File: src/rtl/ps2_host_transmitter.sv
// Host-to-device PS/2 byte transmitter driving open-drain clock/data via pull-low enables.
// Frame: inhibit, request-to-send, 11 device clocks, release wait, done/error pulse; accepts only when idle.
`timescale 1ns/1ps
module ps2_host_transmitter #(
    parameter int INHIBIT_CYCLES = 12000,
    parameter int TIMEOUT_CYCLES = 1500000
) (
    input  logic       clock,
    input  logic       reset,
    input  logic       send_valid,
    input  logic [7:0] send_data,
    output logic       send_ready,
    input  logic       ps2_clock_i,
    input  logic       ps2_data_i,
    output logic       ps2_clock_oe,
    output logic       ps2_data_oe,
    output logic       tx_active,
    output logic       done,
    output logic       error
);
    localparam int INH_W = $clog2(INHIBIT_CYCLES);
    localparam int TO_W  = $clog2(TIMEOUT_CYCLES);
    localparam logic [INH_W-1:0] INH_LAST = INH_W'(INHIBIT_CYCLES - 1);
    localparam logic [INH_W-1:0] INH_PRE  = INH_W'(INHIBIT_CYCLES - 2);
    localparam logic [TO_W-1:0]  TO_LAST  = TO_W'(TIMEOUT_CYCLES - 1);

    typedef enum logic [2:0] {
        S_IDLE, S_INHIBIT, S_REQ, S_SHIFT, S_ACK, S_WAIT_REL, S_DONE, S_ERR
    } state_t;

    state_t             r_state;
    state_t             w_state_nxt;
    logic               r_clk_s1, r_clk_s2, r_clk_prev;
    logic               r_dat_s1, r_dat_s2;
    logic [8:0]         r_shreg;
    logic [3:0]         r_bit_idx;
    logic [INH_W-1:0]   r_inh_cnt;
    logic [TO_W-1:0]    r_to_cnt;
    logic               r_clk_oe, r_data_oe;
    logic               w_fall, w_accept, w_to_hit;
    logic               w_clk_oe_nxt, w_data_oe_nxt;

    assign w_fall       = r_clk_prev & ~r_clk_s2;
    assign w_accept     = send_valid & send_ready;
    assign w_to_hit     = (r_to_cnt == TO_LAST);
    assign ps2_clock_oe = r_clk_oe;
    assign ps2_data_oe  = r_data_oe;

    // State register
    always_ff @(posedge clock) begin
        if (reset) r_state <= S_IDLE;
        else       r_state <= w_state_nxt;
    end

    // Next-state logic; the timeout wins over a fall in the same cycle
    always_comb begin
        w_state_nxt = r_state;
        case (r_state)
            S_IDLE:     if (w_accept) w_state_nxt = S_INHIBIT;
            S_INHIBIT:  if (r_inh_cnt == INH_LAST) w_state_nxt = S_REQ;
            S_REQ:      w_state_nxt = S_SHIFT;
            S_SHIFT: begin
                if (w_to_hit)                          w_state_nxt = S_ERR;
                else if (w_fall && r_bit_idx == 4'd9)  w_state_nxt = S_ACK;
            end
            S_ACK: begin
                if (w_to_hit)    w_state_nxt = S_ERR;
                else if (w_fall) w_state_nxt = r_dat_s2 ? S_ERR : S_WAIT_REL;
            end
            S_WAIT_REL: begin
                if (w_to_hit)                  w_state_nxt = S_ERR;
                else if (r_clk_s2 && r_dat_s2) w_state_nxt = S_DONE;
            end
            S_DONE:     w_state_nxt = S_IDLE;
            S_ERR:      w_state_nxt = S_IDLE;
            default:    w_state_nxt = S_IDLE;
        endcase
    end

    // Outputs; pin enables are computed one cycle ahead so the registered value lines up with the state
    always_comb begin
        send_ready    = (r_state == S_IDLE) & ~reset;
        tx_active     = (r_state != S_IDLE);
        done          = (r_state == S_DONE);
        error         = (r_state == S_ERR);
        w_clk_oe_nxt  = (w_state_nxt == S_INHIBIT);
        w_data_oe_nxt = 1'b0;
        case (r_state)
            S_INHIBIT: w_data_oe_nxt = (r_inh_cnt >= INH_PRE);
            S_REQ:     w_data_oe_nxt = 1'b1;
            S_SHIFT: begin
                if (w_to_hit)                w_data_oe_nxt = 1'b0;
                else if (!w_fall)            w_data_oe_nxt = r_data_oe;
                else if (r_bit_idx < 4'd9)   w_data_oe_nxt = ~r_shreg[r_bit_idx];
                else                         w_data_oe_nxt = 1'b0;
            end
            default:   w_data_oe_nxt = 1'b0;
        endcase
    end

    always_ff @(posedge clock) begin
        if (reset) begin
            r_clk_s1   <= 1'b1;
            r_clk_s2   <= 1'b1;
            r_clk_prev <= 1'b1;
            r_dat_s1   <= 1'b1;
            r_dat_s2   <= 1'b1;
            r_shreg    <= '0;
            r_bit_idx  <= '0;
            r_inh_cnt  <= '0;
            r_to_cnt   <= '0;
            r_clk_oe   <= 1'b0;
            r_data_oe  <= 1'b0;
        end else begin
            r_clk_s1   <= ps2_clock_i;
            r_clk_s2   <= r_clk_s1;
            r_clk_prev <= r_clk_s2;
            r_dat_s1   <= ps2_data_i;
            r_dat_s2   <= r_dat_s1;
            r_clk_oe   <= w_clk_oe_nxt;
            r_data_oe  <= w_data_oe_nxt;

            if (w_accept) r_shreg <= {~^send_data, send_data};

            if (r_state == S_INHIBIT) r_inh_cnt <= r_inh_cnt + 1'b1;
            else                      r_inh_cnt <= '0;

            if (r_state == S_REQ)
                r_bit_idx <= '0;
            else if (r_state == S_SHIFT && w_fall && !w_to_hit)
                r_bit_idx <= r_bit_idx + 1'b1;

            case (r_state)
                S_SHIFT, S_ACK, S_WAIT_REL: r_to_cnt <= w_fall ? '0 : r_to_cnt + 1'b1;
                default:                    r_to_cnt <= '0;
            endcase
        end
    end
endmodule

File: config.mk
export PLATFORM = ihp-sg13g2
export DESIGN_NAME = ps2_host_transmitter
export DESIGN_NICKNAME = d
export VERILOG_FILES = /design/src/rtl/ps2_host_transmitter.sv
export SDC_FILE = /design/constraint.sdc
export NUM_CORES = 1
export LEC_CHECK = 0
export ABC_AREA = 1
export BUFFER_PORTS_ARGS = -buffer_cell sg13g2_buf_2
export CAP_MARGIN = 0
export CORE_UTILIZATION = 45
export CTS_CLUSTER_SIZE = 5
export DETAILED_ROUTE_END_ITERATION = 10
export HOLD_SLACK_MARGIN = 0.03
export PLACE_DENSITY = 0.63
export SYNTH_ARGS = -nofsm -noshare
export SYNTH_HDL_FRONTEND = slang
export SYNTH_SLANG_ARGS = --single-unit
File: constraint.sdc
create_clock -name clock -period 4.2 [get_ports clock]
set_input_delay 0 -clock clock [delete_from_list [all_inputs] [get_ports clock]]
set_output_delay 0 -clock clock [all_outputs]
set_load 0.02 [all_outputs]
==> results of run 1 <==
[worst min path at each step]
| stage | start | end | cells after the start |
|---|---|---|---|
| floorplan | reset | r_state[0]$_SDFF_PP0_ | 1 |
| global placement | ps2_data_i | r_dat_s1$_SDFF_PP1_ | 2 |
| detailed placement | ps2_data_i | r_dat_s1$_SDFF_PP1_ | 2 |
| CTS | send_valid | ps2_clock_oe$_SDFF_PP0_ | 4 |
| global route | send_valid | ps2_clock_oe$_SDFF_PP0_ | 4 |
| finish | send_valid | ps2_clock_oe$_SDFF_PP0_ | 4 |
[area by class of cell]
cell class / instances / area [um2]
tie cells: 58 / 420.9
fillers: 596 / 4474
inverters: 52 / 283.0
flip-flops and latches: 58 / 2841
repair buffers: 37 / 410.1
clock buffers: 17 / 391.9
multi-input cells: 222 / 1972
clock inverters: 6 / 32.66
[cells in the mapped netlist, types with 4 or more instances]
| master | n | area (um2) |
|---|---|---|
| nand2b_1 | 7 | 63.50 |
| nand2_1 | 32 | 232.2 |
| nor2b_1 | 8 | 72.58 |
| nand4_1 | 5 | 54.43 |
| dfrbpq_1 | 58 | 2841 |
| nor3_1 | 41 | 372.0 |
| nor2_1 | 57 | 413.7 |
| inv_1 | 52 | 283.0 |
| nor3_2 | 4 | 65.32 |
| a21oi_1 | 10 | 90.72 |
| xnor2_1 | 7 | 101.6 |
| o21ai_1 | 16 | 145.2 |
| buf_1 | 4 | 29.03 |
| nand3_1 | 18 | 163.3 |
[critical path, delay by kind of cell, from the launching register on]
| kind | cells | cell delay (ns) |
|---|---|---|
| DFF | 1 | 0.20 |
| and+or+nand+nor | 11 | 1.42 |
[sequential cells by signal, summed over array words and instances (netlist names)]
register and flops:
r_dat_s2 1, r_dat_s1 1, r_to_cnt 21, ps2_data_oe 1, ps2_clock_oe 1, r_bit_idx 4
r_inh_cnt 14, r_shreg 9, r_clk_s2 1, r_state 3, r_clk_s1 1, r_clk_prev 1
[per-layer routing]
metal   vias to the layer above  global-route usage [%]  share of wire [%]
Metal3                       36                   8.805                 41
Metal5                        -                       0                  0
Metal1                     1305                       -                  -
Metal2                      941                   14.58                 57
Metal4                        0                       0                1.8
[where the power goes]
part / total (mW) / switching [mW] / internal [mW]
clock network: 0.450 / 0.159 / 0.291
logic: 0.0448 / 0.0242 / 0.0206
registers: 0.760 / 0.00353 / 0.756
total: 1.25 / 0.187 / 1.07
[through the flow]
step                instance area, um2  std cells  util, %  total power [mW]  setup WS (ns)
floorplan                         5547        394        -            0.7915          2.651
global placement                  5732        415    52.94            0.8033          2.517
detailed placement                5732        415    52.94            0.8039          2.451
CTS                               6352        450    58.67             1.269          2.438
global route                      6352        450    58.67             1.304          2.245
finish                            6352        450    58.67             1.254          2.465
[kinds of logic (layout without fill, tap and decap cells)]
kind of cell    count (synthesis)  count (layout)  synth area share [%]
simple gates                  184             184                 30.54
xor+xnor                        8               8                 2.262
compound gates                 30              30                 5.620
flops                          58              58                 55.36
other cells                     1              58                0.1414
buf+inv                        56             112                 6.080
==> flow_metrics.tcl, run 1 <==
set metrics [dict create \
    synth_top_flop_cell "dfrbpq_1" \
    grt_usage_pct 5.683 \
    synth_area_mm2 0.005133 \
    start_util_pct 47.41 \
    finalNetCount 459 \
    drv_cap 0 \
    ys_warn_count 1 \
    criticalPathCategory "reg -> reg" \
    crit_required_ns 4.42 \
    violations "fanout limit" \
    worst_pin_slew_ns 0.3500 \
    rsz0062_at_grt "false" \
    ys_seq_area_share_pct 55.36 \
    critPathCaptureType "flip-flop" \
    clk_pin_slew_worst_paths_ns 0.03 \
    syn_inst 337 \
    coreArea_mm2 0.01083 \
    final_cell_mix "inv_1, dfrbpq_1, tiehi" \
    skew_ns 0.007339 \
    dp_hpwl_um 5494 \
    rr_worst_depth 11 \
    route.detailed.wl_per_inst_um 16.27 \
    grt_first_pass_wirelength_um 12610 \
    worstPathMaxFanout 4 \
    portBuffers 18 \
    rows 27 \
    cts_setup_buffers 0 \
    wl_um 7320 \
    clk_path_buf_depth 2 \
    hp-class "in -> reg" \
    cp_slowest_cell "dfrbpq_1" \
    setup_tns_ns 0 \
    drive_gt1_share_pct 9.778 \
    globalplace.congestion 0.4792 \
    cts_tree "built" \
    grt_max_degree 17 \
    crit_end "r_to_cnt[20]$_SDFF_PP0_" \
    reg2reg_to "r_to_cnt[20]$_SDFF_PP0_" \
    die_x_um 141.8 \
    power_leakage_nw 307.3 \
    fp.dieH_um 141.8 \
    viasPerCell 5.071 \
    clock_sinks 58 \
    firstDrtPassIters 4 \
    drt_iter0_drc 98 \
    setup_viol 0 \
    crit_chain "nand2_2 > nor3_2 > nand4_1 > nor3_2 > nand3_1 > nor3_2 > nand3_1 > nor3_2 > nand2_2 > nand2_2 > nor2b_2" \
    fin_crit_sh_pct 41.31 \
    power.density_mw_per_mm2 197.4 \
    critical-path-top-cell-by-count "nor3_2" \
    synth_cell_types 26 \
    worst_setup_path_start_kind "flip-flop" \
    outcome "finished, violations left" \
    drv_fanout 1 \
    antenna_found_initial 0 \
    critPathLaunch "r_to_cnt[0]$_SDFF_PP0_" \
    min_period_ns 1.735 \
    cts_hold_buf 12 \
    avgSynthCellArea_um2 15.23 \
    drt_drc_violations_left 0 \
    maxSlewHeadroom_pct 86.04 \
    wl_metal2_um 4171 \
    cts_resized 0 \
    dieArea_mm2 0.02011 \
    h-tree-depth 4 \
    cts_buffers 17 \
    r2r_start "r_to_cnt[0]$_SDFF_PP0_" \
    critical_path.max_stage_delay_ns 0.20 \
    grt.overflow.total 0 \
    grt_pass1_vias 2307 \
    io-pin-count 19 \
    hold_ws_ns 0.03889 \
    max-vdd-ir-drop_v 0.001525 \
    metal3_length_um 3017 \
    well_tap_count 0 \
    drv_slew 0 \
    area_delta_synth_final_pct 23.75 \
    clkLatencyLatePin_ns 0.33 \
    timing.fmax_mhz 576.3 \
    cts.root.buffer_cell "buf_4" \
    ys_seq_elements 58 \
    cp.arrival_ns 1.95 \
    vias 2282 \
    wl_metal4_um 131 \
    ant_nets 0 \
    diodes 0 \
    reg2reg_slack_ns 2.46 \
    hold_violations 0 \
]
(Power assumes the default switching activity.)
==> run 2: changes to the inputs <==
Clock period 4.2 ns to 1.7 ns, I/O delays scaled along.
==> run 2 against run 1 <==
Net effect:
- the run still ends with fanout limit unresolved
- clock power rose by 150%
- combinational power rose to 2.5 times the previous value
- wire length rose by 7.8%
- final cell count rose by 2.2%
- clock skew fell by 0.0035 ns
- sequential power rose by 150%
- first-iteration DRC count rose by 88%
- highest routed layer unchanged
==> flow_metrics.tcl, run 2 (synthesis results as in run 1) <==
set metrics [dict create \
    wl_um 7894 \
    min_period_ns 1.624 \
    p_comb_share_pct 3.6 \
    final_cell_mix "tiehi, inv_1, nor2_1" \
    placed_area_mm2 0.005753 \
    well_tap_count 0 \
    viasPerCell 5.080 \
    drv_cap 0 \
    fp.dieH_um 141.8 \
    io-pin-count 19 \
    max-vdd-ir-drop_v 0.004345 \
    diodes 0 \
    largest_reg_flops 21 \
    cp.arrival_ns 1.84 \
    top_regs "r_to_cnt x21, r_inh_cnt x14, r_shreg x9" \
    rsz0062_at_grt "true" \
    place_ws_ns 0.03623 \
    register_area_mm2 0.002847 \
    rows 27 \
    setup_viol 0 \
    grt_pass1_vias 2381 \
    coreArea_mm2 0.01083 \
    cts_tree "built" \
    h-tree-depth 4 \
    clk_pin_slew_worst_paths_ns 0.03 \
    top_register "r_to_cnt" \
    power.density_mw_per_mm2 482.0 \
    timing.fmax_mhz 615.9 \
    finalNetCount 469 \
    start_util_pct 47.41 \
    crit_chain "inv_2 > nor3_2 > nand4_1 > nor3_2 > nand3_1 > nor3_2 > nand3_1 > buf_1 > nor2_2 > and2_1 > buf_1 > nor2_1" \
    grt_max_degree 17 \
    pwr-share-seq_pct 60.5 \
    critical_path.max_stage_delay_ns 0.19 \
    power.switching_uw 466.6 \
    clkLatencyLatePin_ns 0.33 \
    cp_top_family "simple AND/OR/NAND/NOR gates" \
    drive_gt1_share_pct 10.87 \
    reg2reg_slack_ns 0.08 \
    criticalPathCategory "reg -> reg" \
    power_leakage_nw 303.7 \
    drv_fanout 1 \
    crit_required_ns 1.91 \
    antenna_found_initial 0 \
    nFillCells 592 \
    worstPathMaxFanout 3 \
    final_util_pct 59.48 \
    p_int_mw 2.637 \
    final_cell_area_mm2 0.006439 \
    clk_path_buf_depth 2 \
    critical-path-top-cell-by-count "nor3_2" \
    worst_slack_ns 0.07649 \
    clkPwrFrac_pct 35.9 \
    vias 2337 \
    final_common_cell "tiehi" \
    hold_ws_ns 0.05295 \
    firstDrtPassIters 4 \
    skew_ns 0.003814 \
    ant_nets 0 \
    area_delta_synth_final_pct 25.45 \
    portBuffers 18 \
    cts.root.buffer_cell "buf_4" \
    globalplace.congestion 0.4824 \
    cts_buffers 17 \
    route.detailed.wl_per_inst_um 17.16 \
    drt_drc_violations_left 0 \
    hp-class "in -> reg" \
    dieArea_mm2 0.02011 \
    multiInputGateArea_mm2 0.001980 \
    critPathCaptureType "flip-flop" \
    swShare_pct 15.03 \
    maxSlewHeadroom_pct 89.17 \
    dp.cells 418 \
    outcome "finished, violations left" \
    worst_setup_path_start_kind "flip-flop" \
    clock_sinks 58 \
    drt_iter0_drc 184 \
    fin_crit_sh_pct 95.50 \
    worst-path-buf-inv 3 \
    drv_slew 0 \
    violations "fanout limit" \
    final_cells 460 \
    dp_hpwl_um 5826 \
    hold_violations 0 \
    worst_pin_slew_ns 0.2715 \
    grt.overflow.total 0 \
    cp_slowest_cell "dfrbpq_2" \
    grt_first_pass_wirelength_um 13260 \
    grt_usage_pct 5.966 \
    die_x_um 141.8 \
]
-- run 2: worst register-to-register path, stage delays in order, from the launching register on --
cell      delay (ns)
dfrbpq_2        0.19
inv_2           0.04
nor3_2          0.10
nand4_1         0.19
nor3_2          0.13
nand3_1         0.16
nor3_2          0.13
nand3_1         0.16
buf_1           0.11
nor2_2          0.07
and2_1          0.11
buf_1           0.08
nor2_1          0.04
-- run 2: repair_timing --
item / 4_1_cts / 5_1_grt
hold endpoints to repair: 21 / 0
setup buffers: 0 / 7
hold buffers: 12 / 0
resized for setup: 0 / 6
endpoints found under the setup margin: 0 / 5
-- run 2: metrics by stage --
stage / setup TNS, ns / total power [mW]
floorplan: 0 / 1.955
global placement: 0 / 1.985
detailed placement: 0 / 1.987
CTS: 0 / 3.131
global route: -0.2686 / 3.220
finish: 0 / 3.104
-- run 2: path summary, 6_finish.rpt --
path	end	start	cells after the start
worst min register to register	r_clk_s2$_SDFF_PP1_	r_clk_s1$_SDFF_PP1_	1
worst min-delay path	ps2_clock_oe$_SDFF_PP0_	send_valid	4
worst max register to register	r_to_cnt[17]$_SDFF_PP0_	r_to_cnt[2]$_SDFF_PP0_	12
worst max-delay path	r_to_cnt[17]$_SDFF_PP0_	r_to_cnt[2]$_SDFF_PP0_	12
-- run 2: power by group through the flow --
stage | Sequential (mW) | Combinational [mW] | Clock [mW]
finish | 1.88 | 0.112 | 1.11
global route | 1.88 | 0.126 | 1.22
CTS | 1.88 | 0.110 | 1.15
detailed placement | 1.89 | 0.0924 | 0
global placement | 1.89 | 0.0910 | 0
floorplan | 1.89 | 0.0633 | 0
-- run 2: layout make-up --
class                           instances  share of cell area [%]
Tie cell                               58                   6.537
Clock buffer                           17                   6.086
Multi-Input combinational cell        222                   30.74
Timing Repair Buffer                   47                   7.495
Inverter                               52                   4.424
Clock inverter                          6                  0.5072
Sequential cell                        58                   44.21
-- run 2: metal layers --
metal	up-vias	track usage (%)	share of wire [%]	wire length [um]
Metal1	1320	-	-	-
Metal2	986	15.63	59	4647
Metal3	31	8.965	40	3129
Metal4	0	0.04630	1.5	116
Metal5	-	0	0	0
==> run 3: changes to the inputs <==
Settings changed: ABC_AREA 1 to 0, CTS_BUF_LIST from default to sg13g2_buf_8.
==> run 3 against run 2 <==
Net effect:
- count of clock-buffer cells in the layout did not move
- critical path depth decreased by 6
- the flow still finishes with violations (fanout limit)
- synthesized cell count decreased by 9.8%
- highest routed layer unchanged
- largest power group unchanged
- critical path type unchanged
- wire length rose by 0.58%
- sequential power is essentially flat
- largest cell class unchanged
==> flow_metrics.tcl, run 3 <==
set metrics [dict create \
    outcome "finished, violations left" \
    violations "fanout limit" \
    fin_crit_sh_pct 81.08 \
    diodes 0 \
    well_tap_count 0 \
    final_util_pct 56.89 \
    final_cells 411 \
    die_x_um 144.4 \
    firstDrtPassIters 4 \
    hold_violations 0 \
    min_period_ns 1.378 \
    drv_cap 0 \
    top_register "r_to_cnt" \
    fp.dieH_um 144.4 \
    worst_pin_slew_ns 0.3506 \
    synth_area_mm2 0.005389 \
    drv_fanout 1 \
    ys_warn_count 1 \
    cts_buffers 17 \
    globalplace.congestion 0.4825 \
    drt_drc_violations_left 0 \
    hp-class "reg -> reg" \
    cts_setup_buffers 0 \
    multiInputGateArea_mm2 0.002413 \
    cts_hold_buf 12 \
    rsz0062_at_grt "false" \
    max-vdd-ir-drop_v 0.007708 \
    drive_gt1_share_pct 8.759 \
    crit_required_ns 1.80 \
    critPathCaptureType "flip-flop" \
    rows 28 \
    grt_usage_pct 5.678 \
    grt_max_degree 17 \
    setup_viol 0 \
    portBuffers 18 \
    ys_top_cells_by_area "dfrbpq_1, nor2_1, xor2_1, xnor2_1, mux2_1" \
    io-pin-count 19 \
    viasPerCell 5.307 \
    final_cell_area_mm2 0.006561 \
    clock_sinks 58 \
    dp_hpwl_um 5753 \
    cp.arrival_ns 1.48 \
    synth_cell_types 29 \
    yosysMostFrequentCell "dfrbpq_1" \
    drt_iter0_drc 125 \
    skew_ns 0.004378 \
    start_util_pct 46.73 \
    nFillCells 639 \
    power.density_mw_per_mm2 477.7 \
    clkLatencyLatePin_ns 0.22 \
    ys_seq_area_share_pct 52.73 \
    ys_seq_elements 58 \
    synth_area_leader_cell "dfrbpq_1" \
    cts_resized 0 \
    cts.root.buffer_cell "buf_8" \
    finalNetCount 420 \
    grt.overflow.total 0 \
    area_delta_synth_final_pct 21.75 \
    worstPathMaxFanout 8 \
    cts_tree "built" \
    p_total_mw 3.134 \
    synth_top_flop_cell "dfrbpq_1" \
    avgSynthCellArea_um2 17.73 \
    dp.cells 376 \
    grt_first_pass_wirelength_um 13510 \
    antenna_found_initial 0 \
    dieArea_mm2 0.02086 \
    timing.fmax_mhz 725.5 \
    clk_path_buf_depth 2 \
    synth_top_area_share_pct 52.73 \
    largest_reg_flops 21 \
    top_regs "r_to_cnt x21, r_inh_cnt x14, r_shreg x9" \
    placed_area_mm2 0.005931 \
    clk_pin_slew_worst_paths_ns 0.03 \
    worst_setup_path_start_kind "flip-flop" \
    yosys-top-cells-count "dfrbpq_1, nor2_1, xor2_1" \
    drv_slew 0 \
    setup_tns_ns 0 \
    h-tree-depth 4 \
    syn_inst 304 \
    vias 2181 \
    register_area_mm2 0.002841 \
    final_cell_mix "dfrbpq_1, tiehi, nor2_1" \
    route.detailed.wl_per_inst_um 19.32 \
    ant_nets 0 \
    wl_um 7940 \
    power_leakage_nw 338.4 \
    criticalPathCategory "reg -> reg" \
    coreArea_mm2 0.01153 \
    grt_pass1_vias 2279 \
    maxSlewHeadroom_pct 86.02 \
]
run 3: changes by cell type in the layout (fill, tap and decap cells not counted), sizes merged, moves of 4 or more:
cell,previous run,this run
and2,3,9
or3,0,4
xnor2,7,17
nor2,58,50
or2,0,6
and4,0,5
nand4,5,14
buf,52,44
inv,58,11
nor3,45,7
mux2,0,12
nand3,18,13
xor2,1,23
nand2,35,18
run 3: kinds of logic after synthesis:
| logic type | count (synthesis) | share of synthesized area [%] |
|---|---|---|
| and+or+nand+nor | 148 | 24.41 |
| other | 1 | 0.1347 |
| buffers and inverters | 17 | 2.357 |
| muxes | 13 | 4.747 |
| xor gates and xnor gates | 40 | 10.77 |
| DFF | 58 | 52.73 |
| AOI/OAI and AO/OA | 27 | 4.848 |
run 3: worst paths after layout:
path                                        startpoint                   endpoint  slack, ns  cells past startpoint
worst max-delay path            r_to_cnt[1]$_SDFF_PP0_  r_bit_idx[2]$_SDFFE_PP0P_       0.32                      6
worst min-delay path               r_dat_s1$_SDFF_PP1_        r_dat_s2$_SDFF_PP1_       0.28                      1
worst max register to register  r_to_cnt[1]$_SDFF_PP0_  r_bit_idx[2]$_SDFFE_PP0P_       0.32                      6
worst min register to register     r_dat_s1$_SDFF_PP1_        r_dat_s2$_SDFF_PP1_       0.28                      1
run 3: final cells by class:
cell class	instances	share of cell area, %
clock buffer	17	6.112
clock inverter	6	0.4978
inverter	5	0.4148
multi-input combinational	228	36.78
sequential	58	43.31
tie	58	6.416
timing repair buffer	39	6.471
run 3: worst max-delay path, cell delays in order, from the launching register on:
cell and delay (ns):
dfrbpq_1 0.21, and4_1 0.26, nand4_1 0.21, o21ai_1 0.20, buf_1 0.20, or3_1 0.13, a21oi_1 0.05
run 3: layer usage:
metal,GRT usage [%],routed length (um),vias up
Metal5,0,0,-
Metal4,0.08764,118,0
Metal3,8.646,3219,25
Metal2,14.75,4603,920
Metal1,-,-,1236
run 3: per-stage QoR:
stage	hold WS [ns]	setup slack [ns]
finish	0.2787	0.3216
global route	0.2948	0.1707
CTS	0.2811	0.3230
detailed placement	0.1671	0.3366
global placement	0.1682	0.3782
floorplan	0.1052	0.5789
run 3: where the power goes:
group | internal [mW] | switching (mW)
combinational | 0.0610 | 0.0601
clock | 0.735 | 0.400
sequential | 1.87 | 0.00880
total | 2.66 | 0.469
